<file path="config.mk">
export PLATFORM = asap7
export DESIGN_NAME = bnn_param_loader
export DESIGN_NICKNAME = d
export VERILOG_FILES = /design/src/rtl/bnn_param_loader.sv
export SDC_FILE = /design/constraint.sdc
export NUM_CORES = 1
export LEC_CHECK = 0
export ABC_AREA = 1
export BUFFER_PORTS_ARGS = -buffer_cell BUFx4_ASAP7_75t_R
export CORE_MARGIN = 2
export CORE_UTILIZATION = 59
export CORNER = TC
export DETAILED_ROUTE_END_ITERATION = 6
export GPL_ROUTABILITY_DRIVEN = 0
export MAX_ROUTING_LAYER = M5
export PLACE_DENSITY = 0.82
export SYNTH_ARGS = -nofsm -noshare
export SYNTH_HDL_FRONTEND = slang
export SYNTH_SLANG_ARGS = --single-unit
export TNS_END_PERCENT = 50
</file>
<file path="constraint.sdc">
# times in ps, capacitances in fF
create_clock -name clk -period 350 [get_ports clk]
set_clock_uncertainty 5 [all_clocks]
set_input_delay 17.5 -clock clk [delete_from_list [all_inputs] [get_ports clk]]
set_output_delay 17.5 -clock clk [all_outputs]
set_load 1 [all_outputs]
</file>
<file path="src/rtl/bnn_param_loader.sv">
// Host-side loader for the BNN serial parameter chain: serializes bytes onto the chain head
// and returns the bits leaving the chain tail as readback bytes, in a single pass.
module bnn_param_loader #(
    parameter int CHAIN_BITS = 96,
    parameter int CNT_W      = $clog2(CHAIN_BITS + 1)
) (
    input  logic       clk,
    input  logic       rst_n,
    input  logic       start,
    input  logic [7:0] byte_in,
    input  logic       byte_valid,
    output logic       byte_ready,
    output logic       setup,
    output logic       param_out,
    input  logic       chain_in,
    output logic [7:0] rb_byte,
    output logic       rb_valid,
    output logic       busy,
    output logic       done
);

    typedef enum logic [1:0] {IDLE, WAIT_BYTE, SHIFT, DONE} state_t;

    state_t           state;
    logic [7:0]       shreg;
    logic [7:0]       rb_shreg;
    logic [2:0]       bit_idx;
    logic [CNT_W-1:0] bits_left;
    logic             last_bit;
    logic             transfer;
    logic [7:0]       rb_next;

    assign last_bit   = (bits_left == CNT_W'(1));
    assign byte_ready = (state == WAIT_BYTE) ||
                        ((state == SHIFT) && (bit_idx == 3'd7) && (bits_left > CNT_W'(1)));
    assign transfer   = byte_valid && byte_ready;
    assign rb_next    = {rb_shreg[6:0], chain_in};

    // All chain-facing outputs decode the state register; no input reaches them combinationally.
    assign setup     = (state == SHIFT);
    assign param_out = setup && shreg[7];
    assign busy      = (state != IDLE);
    assign done      = (state == DONE);

    always_ff @(posedge clk or negedge rst_n) begin
        if (!rst_n) begin
            state     <= IDLE;
            shreg     <= 8'd0;
            rb_shreg  <= 8'd0;
            bit_idx   <= 3'd0;
            bits_left <= '0;
            rb_byte   <= 8'd0;
            rb_valid  <= 1'b0;
        end else begin
            rb_valid <= 1'b0;
            case (state)
                IDLE: begin
                    if (start) begin
                        state     <= WAIT_BYTE;
                        bits_left <= CNT_W'(CHAIN_BITS);
                        bit_idx   <= 3'd0;
                    end
                end
                WAIT_BYTE: begin
                    if (transfer) begin
                        shreg   <= byte_in;
                        bit_idx <= 3'd0;
                        state   <= SHIFT;
                    end
                end
                SHIFT: begin
                    shreg     <= {shreg[6:0], 1'b0};
                    bit_idx   <= bit_idx + 3'd1;
                    bits_left <= bits_left - CNT_W'(1);
                    rb_shreg  <= rb_next;
                    if (last_bit) begin
                        // Left-justify a short final readback byte, zero-padding the low bits.
                        rb_byte  <= rb_next << (3'd7 - bit_idx);
                        rb_valid <= 1'b1;
                        state    <= DONE;
                    end else if (bit_idx == 3'd7) begin
                        rb_byte  <= rb_next;
                        rb_valid <= 1'b1;
                        if (transfer) begin
                            shreg <= byte_in;
                        end else begin
                            state <= WAIT_BYTE;
                        end
                    end
                end
                DONE: begin
                    state <= IDLE;
                end
                default: begin
                    state <= IDLE;
                end
            endcase
        end
    end

endmodule

</file>
## Yosys cells after proc, flatten, opt, wreduce, memory -nomap -nowiden

Index checks and enable logic that the tools add are counted.

- Eq/ne operators: 9
- Magnitude comparators: 1
- Div/mod/pow operators: 0
- Multiplexer cells: 21
- Reductions and logical operators: 16
- Multipliers: 0
- Bitwise operators: 0
- $add $sub $neg: 3
- Shift-type cells: 1

Operator list:

| kind | count |
|---|---|
| 8-bit two-way mux | 6 |
| 8-bit case mux with 2 select lines | 1 |
| 7-bit case mux with 2 select lines | 1 |
| 2-bit two-way mux | 5 |
| 3-bit case mux with 3 select lines | 1 |
| 2-bit case mux with 4 select lines | 1 |
| 2-bit nonzero test | 4 |
| 8-bit by 3-bit left shift with 8-bit output | 1 |
| 7-bit by 1-bit == test with 1-bit output (second input constant) | 1 |
| 7-bit by 1-bit greater-than comparator with 1-bit output (second input constant) | 1 |
| 7-bit two-way mux | 1 |
| 7-bit by 1-bit subtractor with 7-bit output (second input constant) | 1 |
| 3-bit two-way mux | 2 |
| 2-bit AND reduction | 3 |
| 2-bit == test (second input constant) | 2 |
| 1-bit logical AND | 4 |
| 2-bit inequality test (second input constant) | 2 |
| 4-bit AND reduction | 1 |
| 3-bit by 1-bit adder with 3-bit output (second input constant) | 1 |
| 3-bit == test (second input constant) | 1 |
| 1-bit two-way mux | 3 |
| 3-bit by 1-bit inequality test with 1-bit output (second input constant) | 1 |
| 3-bit inequality test (second input constant) | 1 |
| 3-bit AND reduction | 1 |
| other kinds (5) | 5 |

- Memories kept: 0
- Output and inout bits: 14
- Logic and storage cells: 58
- Bits of input ports: 13
- Bits in latches: 0
- Register bits: 36
- Memory bits (writable): 0
- Bits in read-only memories: 0

## Depth between registers and ports, before layout

Gate-level depths: netlist of run 1.

- Depth in word-level cells: 9
- Mapped depth: 9
- Gate-level depth less buffers: 8

## Worst setup path after synthesis of run 1

No wires, ideal clock.

- Path kind: reg2reg
- Start point: register state[1]
- End point: register shreg[1]
- Stages on the path, launching flop included: 9
- Setup time: 25.3 ps
- Setup slack: 43.7 ps
- Arrival time: 276.0 ps
- Buffers on the path: 0
- Path through: DFFASRHQNx1 -> INVx2 -> NOR2x1 -> INVx2 -> AOI211x1 -> INVx3 -> NAND2x2 -> OAI21x1 -> AOI21x1

- Word-level cells in the longest chain between the ends: 9
- Elaborated cells on any way between the ends: 13

RTL lines:

| item | line | text |
|---|---|---|
| from (decl) | 24 | `state_t state;` |
| from (signal assigned) | 47 | `state <= IDLE;` |
| from (signal assigned) | 59 | `state <= WAIT_BYTE;` |
| from (signal assigned) | 68 | `state <= SHIFT;` |
| 2-bit == test | 35, 56 |  |
| 1-bit logical AND (2 in series) | 35 | `((state == SHIFT) && (bit_idx == 3'd7) && (bits_left > CNT_W'(1)));` |
| 1-bit logical OR | 34 | `assign byte_ready = (state == WAIT_BYTE) \|\|` |
| 1-bit logical AND | 36 | `assign transfer = byte_valid && byte_ready;` |
| 8-bit two-way mux | 84 | `if (transfer) begin` |
| 8-bit two-way mux | 81 | `end else if (bit_idx == 3'd7) begin` |
| 8-bit two-way mux | 76 | `if (last_bit) begin` |
| 8-bit case mux with 2 select lines | 56 | `case (state)` |
| to (signal assigned) | 66 | `shreg <= byte_in;` |
| to (signal assigned) | 72 | `shreg <= {shreg[6:0], 1'b0};` |
| to (signal assigned) | 85 | `shreg <= byte_in;` |
| to (decl) | 25 | `logic [7:0] shreg;` |

Parallel ways exist; a longest one is shown, timed or not.
A chain may end at the register's enable or synchronous reset.

## Worst setup path after layout of run 1

Same ends and word-level chain as after synthesis.

==> metrics.md, run 1 <==
| Metric | Value |
|---|---|
| Post-route setup slack | `roughly 47 ps` |
| Hold Path Class | `in -> reg` |
| Max_cap viols | `0` |
| Endpoints failing setup | `0` |
| Root Driver | `BUFx2` |
| Vias per cell | `6.26` |
| Clock transition at path regs | `around 38 ps` |
| CTS H-tree depth | `2` |
| Initial Util | `between 60% and 70%` |
| Mapped Area | `~32 um^2` |
| Die Height | `about 11 um` |
| Fin. Hold Viols | `0` |
| Via count | `2,368` |
| Ys flop type | `DFFASRHQNx1` |
| Hold WS | `approximately 8.4 ps` |
| Mean area per synthesized cell | `0.132 um^2` |
| Cell internal pwr | `between 0.3 and 0.4 mW` |
| Critical path capture point type | `register` |
| Crit-path slowest cell | `DFFASRHQNx1` |
| DRT Pass-1 Iters | `4` |
| DR iter-0 viols | `87` |
| Net Sw Power | `approximately 0.28 mW` |
| Die Width | `11.4 um` |
| CP delay by family, top | `buffers and inverters` |
| Rel. slew slack | `between 50% and 60%` |
| Row count | `26` |
| Worst EP arrival | `between 300 and 400 ps` |
| Syn Inst Count | `between 200 and 250` |
| I/O pin total | `27` |
| Crit path depth | `8` |
| Worst R2R End | `shreg[1]` |
| CP startpoint kind | `register` |
| R2R setup slack | `47 ps` |
| Register area share after synthesis | `a little over two fifths` |
| Diode count | `0` |
| Final slew viol count | `0` |
| TNS Setup | `0 ps` |
| WL final | `approximately 600 um` |
| Ys async rst share | `100%` |
| DP Cell Count | `~360` |
| Number of remaining DRC errors | `0` |
| Synth Warn # | `1` |
| Fmax | `~3300 MHz` |
| Largest net degree at the start of global routing | `37` |
| Area Overhead vs Synth | `22.3%` |
| Share of post-route cells with drive strength above 1 | `between 20 and 30%` |
| Worst r2r path cells | `8` |
| Seq pwr share | `around a third` |
| PortBufs | `26` |
| Final nets | `approximately 340` |
| WL per Instance | `around 1.6 um` |
| Worst path cell trace | `INVx2, NOR2x1, INVx2, AOI211x1, BUFx3, OAI21x1, OAI21x1, AOI21x1` |
| Dpl hpwl | `between 400 and 500 um` |
| RSZ-0062 raised after global routing | `no` |
| WS Path Type | `reg -> reg` |
| Worst-Margin Slew | `between 150 and 200 ps` |
| Non-filler cells, final | `~380` |
| Vias in the first global route | `between 2,000 and 2,500` |
| Die Area | `around 130 um^2` |
| Hold bufs inserted after CTS | `12` |
| Fill cells | `around 270` |
| CTS resizes | `0` |
| Gate power share | `between 50% and 60%` |
| Worst Setup EP | `shreg[1]` |
| GRT overflow | `0` |
| P_leak | `roughly 30 nW` |
| Max incr delay on CP | `between 80 and 90 ps` |
| Min Tclk post-route | `303 ps` |
| Distinct cells, synth | `29` |
| Clk pwr share | `a little under an eighth` |
| Pre-CTS WS | `approximately 48 ps` |
| CP Max Fanout | `10` |
| Req. time, crit path | `380 ps` |
| Overall Power | `0.622 mW` |
| Status | `finished clean` |
| Clock sink total | `36` |
| Buffer and inverter count on the worst path | `3` |
| Total GRT Usage | `between 7 and 8%` |
| Start point of the critical path | `state[1]` |
| Final period utilization | `86.4%` |
| Pwr/cell area | `roughly 16,000 nW/um^2` |
| CTS tree | `done` |
| Post-CTS setup buffers | `0` |
| Global-route wire length before repair | `roughly 990 um` |
| Net Sw Frac | `44.5%` |
| Total CTS buffers | `5` |
| Reg-to-reg startpoint | `state[1]` |
| Final ANT Viol Nets | `0` |
| Synthesized flop and latch total | `36` |
| Peak supply drop | `roughly 4.0 mV` |
| Total core area | `roughly 52 um^2` |
| Clk Latency, worst-skew pair | `54 ps` |
| Clk buf depth | `2` |
==> worst min path at each step <==
stage | endpoint | slack (ps) | start | cells after the start
3_3_place_gp | shreg[4] | 32 | rst_n | 1
6_report | shreg[2] | 8 | byte_in[2] | 6
2_1_floorplan | bit_idx[0] | -9 | rst_n | 0
5_1_grt | shreg[1] | 8 | byte_in[1] | 6
3_5_place_dp | shreg[4] | 32 | rst_n | 1
4_1_cts | rb_shreg[0] | 0.5 | chain_in | 3
==> metal layers <==
layer	track usage, %	wire length (um)	vias to the layer above
M1	-	-	919
M7	-	0	-
M6	-	0	0
M2	12.4	219	1281
M3	11.2	301	153
M5	1.38	13	0
M4	2.21	64	15
==> Yosys cell counts, types with 7 or more instances <==
master       number  area, um^2
AO21x1           26        2.27
AOI21x1          13        1.52
AND3x1           11       0.962
INVx1            42        1.84
NAND2x1           7       0.612
BUFx2             7       0.510
DFFASRHQNx1      36        13.6
AND2x2            9       0.787
OAI21x1          22        2.57
AOI22x1           8        1.17
OA21x2            9       0.919
NOR2x1           27        2.36
==> sequential cells by signal (all words and copies together) (netlist names) <==
name and flops:
rb_byte 8, shreg 8, bits_left 7, rb_shreg 7, bit_idx 3, state 2, rb_valid 1
==> worst reg2reg max path, stage by stage (launching register included) <==
cell         delay (ps)
DFFASRHQNx1          88
INVx2                34
NOR2x1               27
INVx2                18
AOI211x1             30
BUFx3                37
OAI21x1              18
OAI21x1              15
AOI21x1              14
==> stage by stage <==
stage / util, % / area, um^2
floorplan: - / 34.0
global placement: 73.7 / 38.0
detailed placement: 73.7 / 38.0
CTS: 76.8 / 39.6
global route: 77.0 / 39.7
finish: 77.0 / 39.7
==> kinds of logic after synthesis <==
group / Yosys count / synth area share, %
AO/OA/AOI/OAI: 85 / 28.9
flip-flops: 36 / 42.1
other: 1 / 0.135
buffers and inverters: 60 / 9.84
AND/OR/NAND/NOR: 63 / 18.6
XOR/XNOR: 1 / 0.494
==> layout by cell type (no fill, tap or decap), types with 2 or more instances in the layout <==
cell type and instances:
NOR2x1 27, BUFx3 8, TIEHIx1 36, INVx2 5, INVx4 2, DFFASRHQNx1 36
AOI21x1 13, AOI22x1 8, NAND2x2 2, AO32x1 4, OR3x1 2, NAND3x1 2
INVx3 3, INVx1 42, AND2x2 9, BUFx4 26, OA21x2 9, AO21x1 26
OAI21x1 22, AND3x1 11, BUFx2 18, NAND2x1 7
==> power by group through the flow <==
stage               sequential [mW]  combinational [mW]  clock (mW)
global route                  0.213               0.357      0.0775
global placement              0.214               0.333           0
floorplan                     0.207               0.289           0
detailed placement            0.215               0.335           0
finish                        0.210               0.339      0.0732
CTS                           0.211               0.339      0.0728
==> area by class of cell <==
| type | count | area (um^2) | share of cell area (%) |
|---|---|---|---|
| Clock buffer | 6 | 0.569 | 1.43 |
| Clock inverter | 2 | 0.160 | 0.404 |
| Inverter | 50 | 2.36 | 5.95 |
| Multi-Input combinational cell | 149 | 15.6 | 39.2 |
| Sequential cell | 36 | 13.6 | 34.4 |
| Tap cell | 52 | 1.52 | 3.82 |
| Tie cell | 36 | 1.57 | 3.97 |
| Timing Repair Buffer | 47 | 4.30 | 10.8 |
(Power assumes the default switching activity.)
==> run 2: changes to the inputs <==
Settings changed: PLACE_DENSITY 0.82 to 0.89.
==> metrics.md, run 2 (synthesis results as in run 1) <==
| Metric | Value |
|---|---|
| Hold WS | `4.80 ps (-3.60 ps)` |
| Share of post-route cells with drive strength above 1 | `27.0% (unchanged)` |
| Fmax | `3240 MHz (-1.9%)` |
| Initial Util | `62.9% (unchanged)` |
| Total core area | `51.6 um^2 (unchanged)` |
| Die Height | `11.4 um (unchanged)` |
| CP Max Fanout | `10 (unchanged)` |
| WL final | `568 um (-5.0%)` |
| Max_cap viols | `0 (unchanged)` |
| Vias in the first global route | `2,139 (+0.14%)` |
| P_leak | `29.7 nW (+0.72%)` |
| Dpl hpwl | `440 um (-2.6%)` |
| Peak supply drop | `3.90 mV (-2.4%)` |
| Worst-Margin Slew | `163 ps (+10.6 ps)` |
| Number of remaining DRC errors | `0 (unchanged)` |
| Final slew viol count | `0 (unchanged)` |
| Largest registers | `rb_byte x8, shreg x8` |
| Fin. Hold Viols | `0 (unchanged)` |
| Req. time, crit path | `380 ps (about the same)` |
| Min Tclk post-route | `308 ps (+5.81 ps)` |
| CP startpoint kind | `register` |
| Total GRT Usage | `7.21% (-0.060 points)` |
| DP Cell Count | `357 (unchanged)` |
| Die Width | `11.4 um (unchanged)` |
| Clock transition at path regs | `38 ps (about the same)` |
| Area Overhead vs Synth | `22.7%` |
| Worst EP arrival | `338 ps (+5 ps)` |
| GRT overflow | `0 (unchanged)` |
| DR iter-0 viols | `64 (-26%)` |
| Die Area | `130 um^2 (unchanged)` |
| WS Path Type | `reg -> reg` |
| RSZ-0062 raised after global routing | `no` |
| Post-route setup slack | `41.6 ps (-5.81 ps)` |
| Diode count | `0 (unchanged)` |
| Max incr delay on CP | `89 ps (+2 ps)` |
| Final period utilization | `88.1% (+1.7 points)` |
| DRT Pass-1 Iters | `3 (-1)` |
| Hold Path Class | `in -> reg` |
| Commonest non-fill, non-tap cell in the layout | `INVx1` |
| Global-route wire length before repair | `974 um (-1.3%)` |
| Pre-CTS WS | `46.7 ps (-1.02 ps)` |
| Final nets | `338 (unchanged)` |
| Root Driver | `BUFx2` |
| Clock sink total | `36 (unchanged)` |
| CTS H-tree depth | `2 (unchanged)` |
| Non-filler cells, final | `378 (unchanged)` |
| Status | `finished clean` |
| Post-CTS setup buffers | `0 (unchanged)` |
| Largest net degree at the start of global routing | `37 (unchanged)` |
| PortBufs | `26 (unchanged)` |
| Worst path cell trace | `INVx2, NOR2x1, INVx2, AOI211x1, BUFx3, OAI21x1, OAI21x1, AOI21x1` |
| CTS tree | `done` |
| TNS Setup | `0 ps (unchanged)` |
| Crit-path slowest cell | `DFFASRHQNx1` |
| Endpoints failing setup | `0 (unchanged)` |
| Critical path capture point type | `register` |
| Via count | `2,280 (-3.7%)` |
| Clk buf depth | `2 (unchanged)` |
| Total CTS buffers | `5 (unchanged)` |
| Clk Latency, worst-skew pair | `55 ps (about the same)` |
| Row count | `26 (unchanged)` |
| Pwr/cell area | `15,800 nW/um^2 (+0.87%)` |
| Final ANT Viol Nets | `0 (unchanged)` |
| I/O pin total | `27 (unchanged)` |
| WL per Instance | `1.50 um (-5.0%)` |
| Rel. slew slack | `49.1% (-3.3 points)` |
| Layout Utilization | `77.2% (+0.25 points)` |
| Vias per cell | `6.03 (-3.7%)` |
| Most frequent cells in the layout | `INVx1 (42), DFFASRHQNx1 (36), TIEHIx1 (36)` |
run 2: worst paths after layout:
path	endpoint	cells past startpoint	slack (ps)	startpoint
setup / recovery	shreg[3]	8	42	state[1]
hold / removal	state[1]	5	5	start
setup reg to reg	shreg[3]	8	42	state[1]
hold reg to reg	rb_byte[6]	1	52	rb_byte[6]
max in group asynchronous	rb_byte[7]	3	285	rst_n
min in group asynchronous	shreg[5]	3	13	rst_n
run 2: worst max-delay path: cells and delay by family, from the launching register on:
| kind | cells | cell delay [ps] |
|---|---|---|
| DFF | 1 | 89 |
| buffers and inverters | 3 | 89 |
| AOI/OAI and AO/OA | 4 | 76 |
| and+or+nand+nor | 1 | 27 |
run 2: cell type report:
type                    count  area (um^2)
multi-input cells         149         15.6
well taps                  52         1.52
tie cells                  36         1.57
inverters                  50         2.36
clock buffers               7        0.744
flip-flops and latches     36         13.6
fillers                   255         11.7
clock inverters             1        0.117
repair buffers             47         4.30
run 2: timing repair:
item / in CTS / in global routing
endpoints found under the hold margin: 47 / 1
hold buffers: 12 / 1
resized for setup: 0 / 0
run 2: through the flow:
step                power [mW]  instance area [um^2]
floorplan                0.496                  34.0
global placement         0.544                  38.0
detailed placement       0.549                  38.0
CTS                      0.630                  39.7
global route             0.655                  39.8
finish                   0.630                  39.8
run 2: layer usage:
metal | routed length [um] | vias to the layer above | track usage (%)
M4 | 58 | 19 | 2.18
M7 | 0 | - | -
M5 | 26 | 0 | 2.27
M1 | - | 919 | -
M2 | 206 | 1199 | 11.8
M6 | 0 | 0 | -
M3 | 276 | 143 | 10.9
run 2: where the power goes:
| part | internal (mW) | leakage, nW | switching (mW) |
|---|---|---|---|
| Clock | 0.0380 | 1.04 | 0.0442 |
| Combinational | 0.143 | 22.5 | 0.195 |
| Sequential | 0.173 | 6.22 | 0.0369 |
| Total | 0.354 | 29.7 | 0.276 |
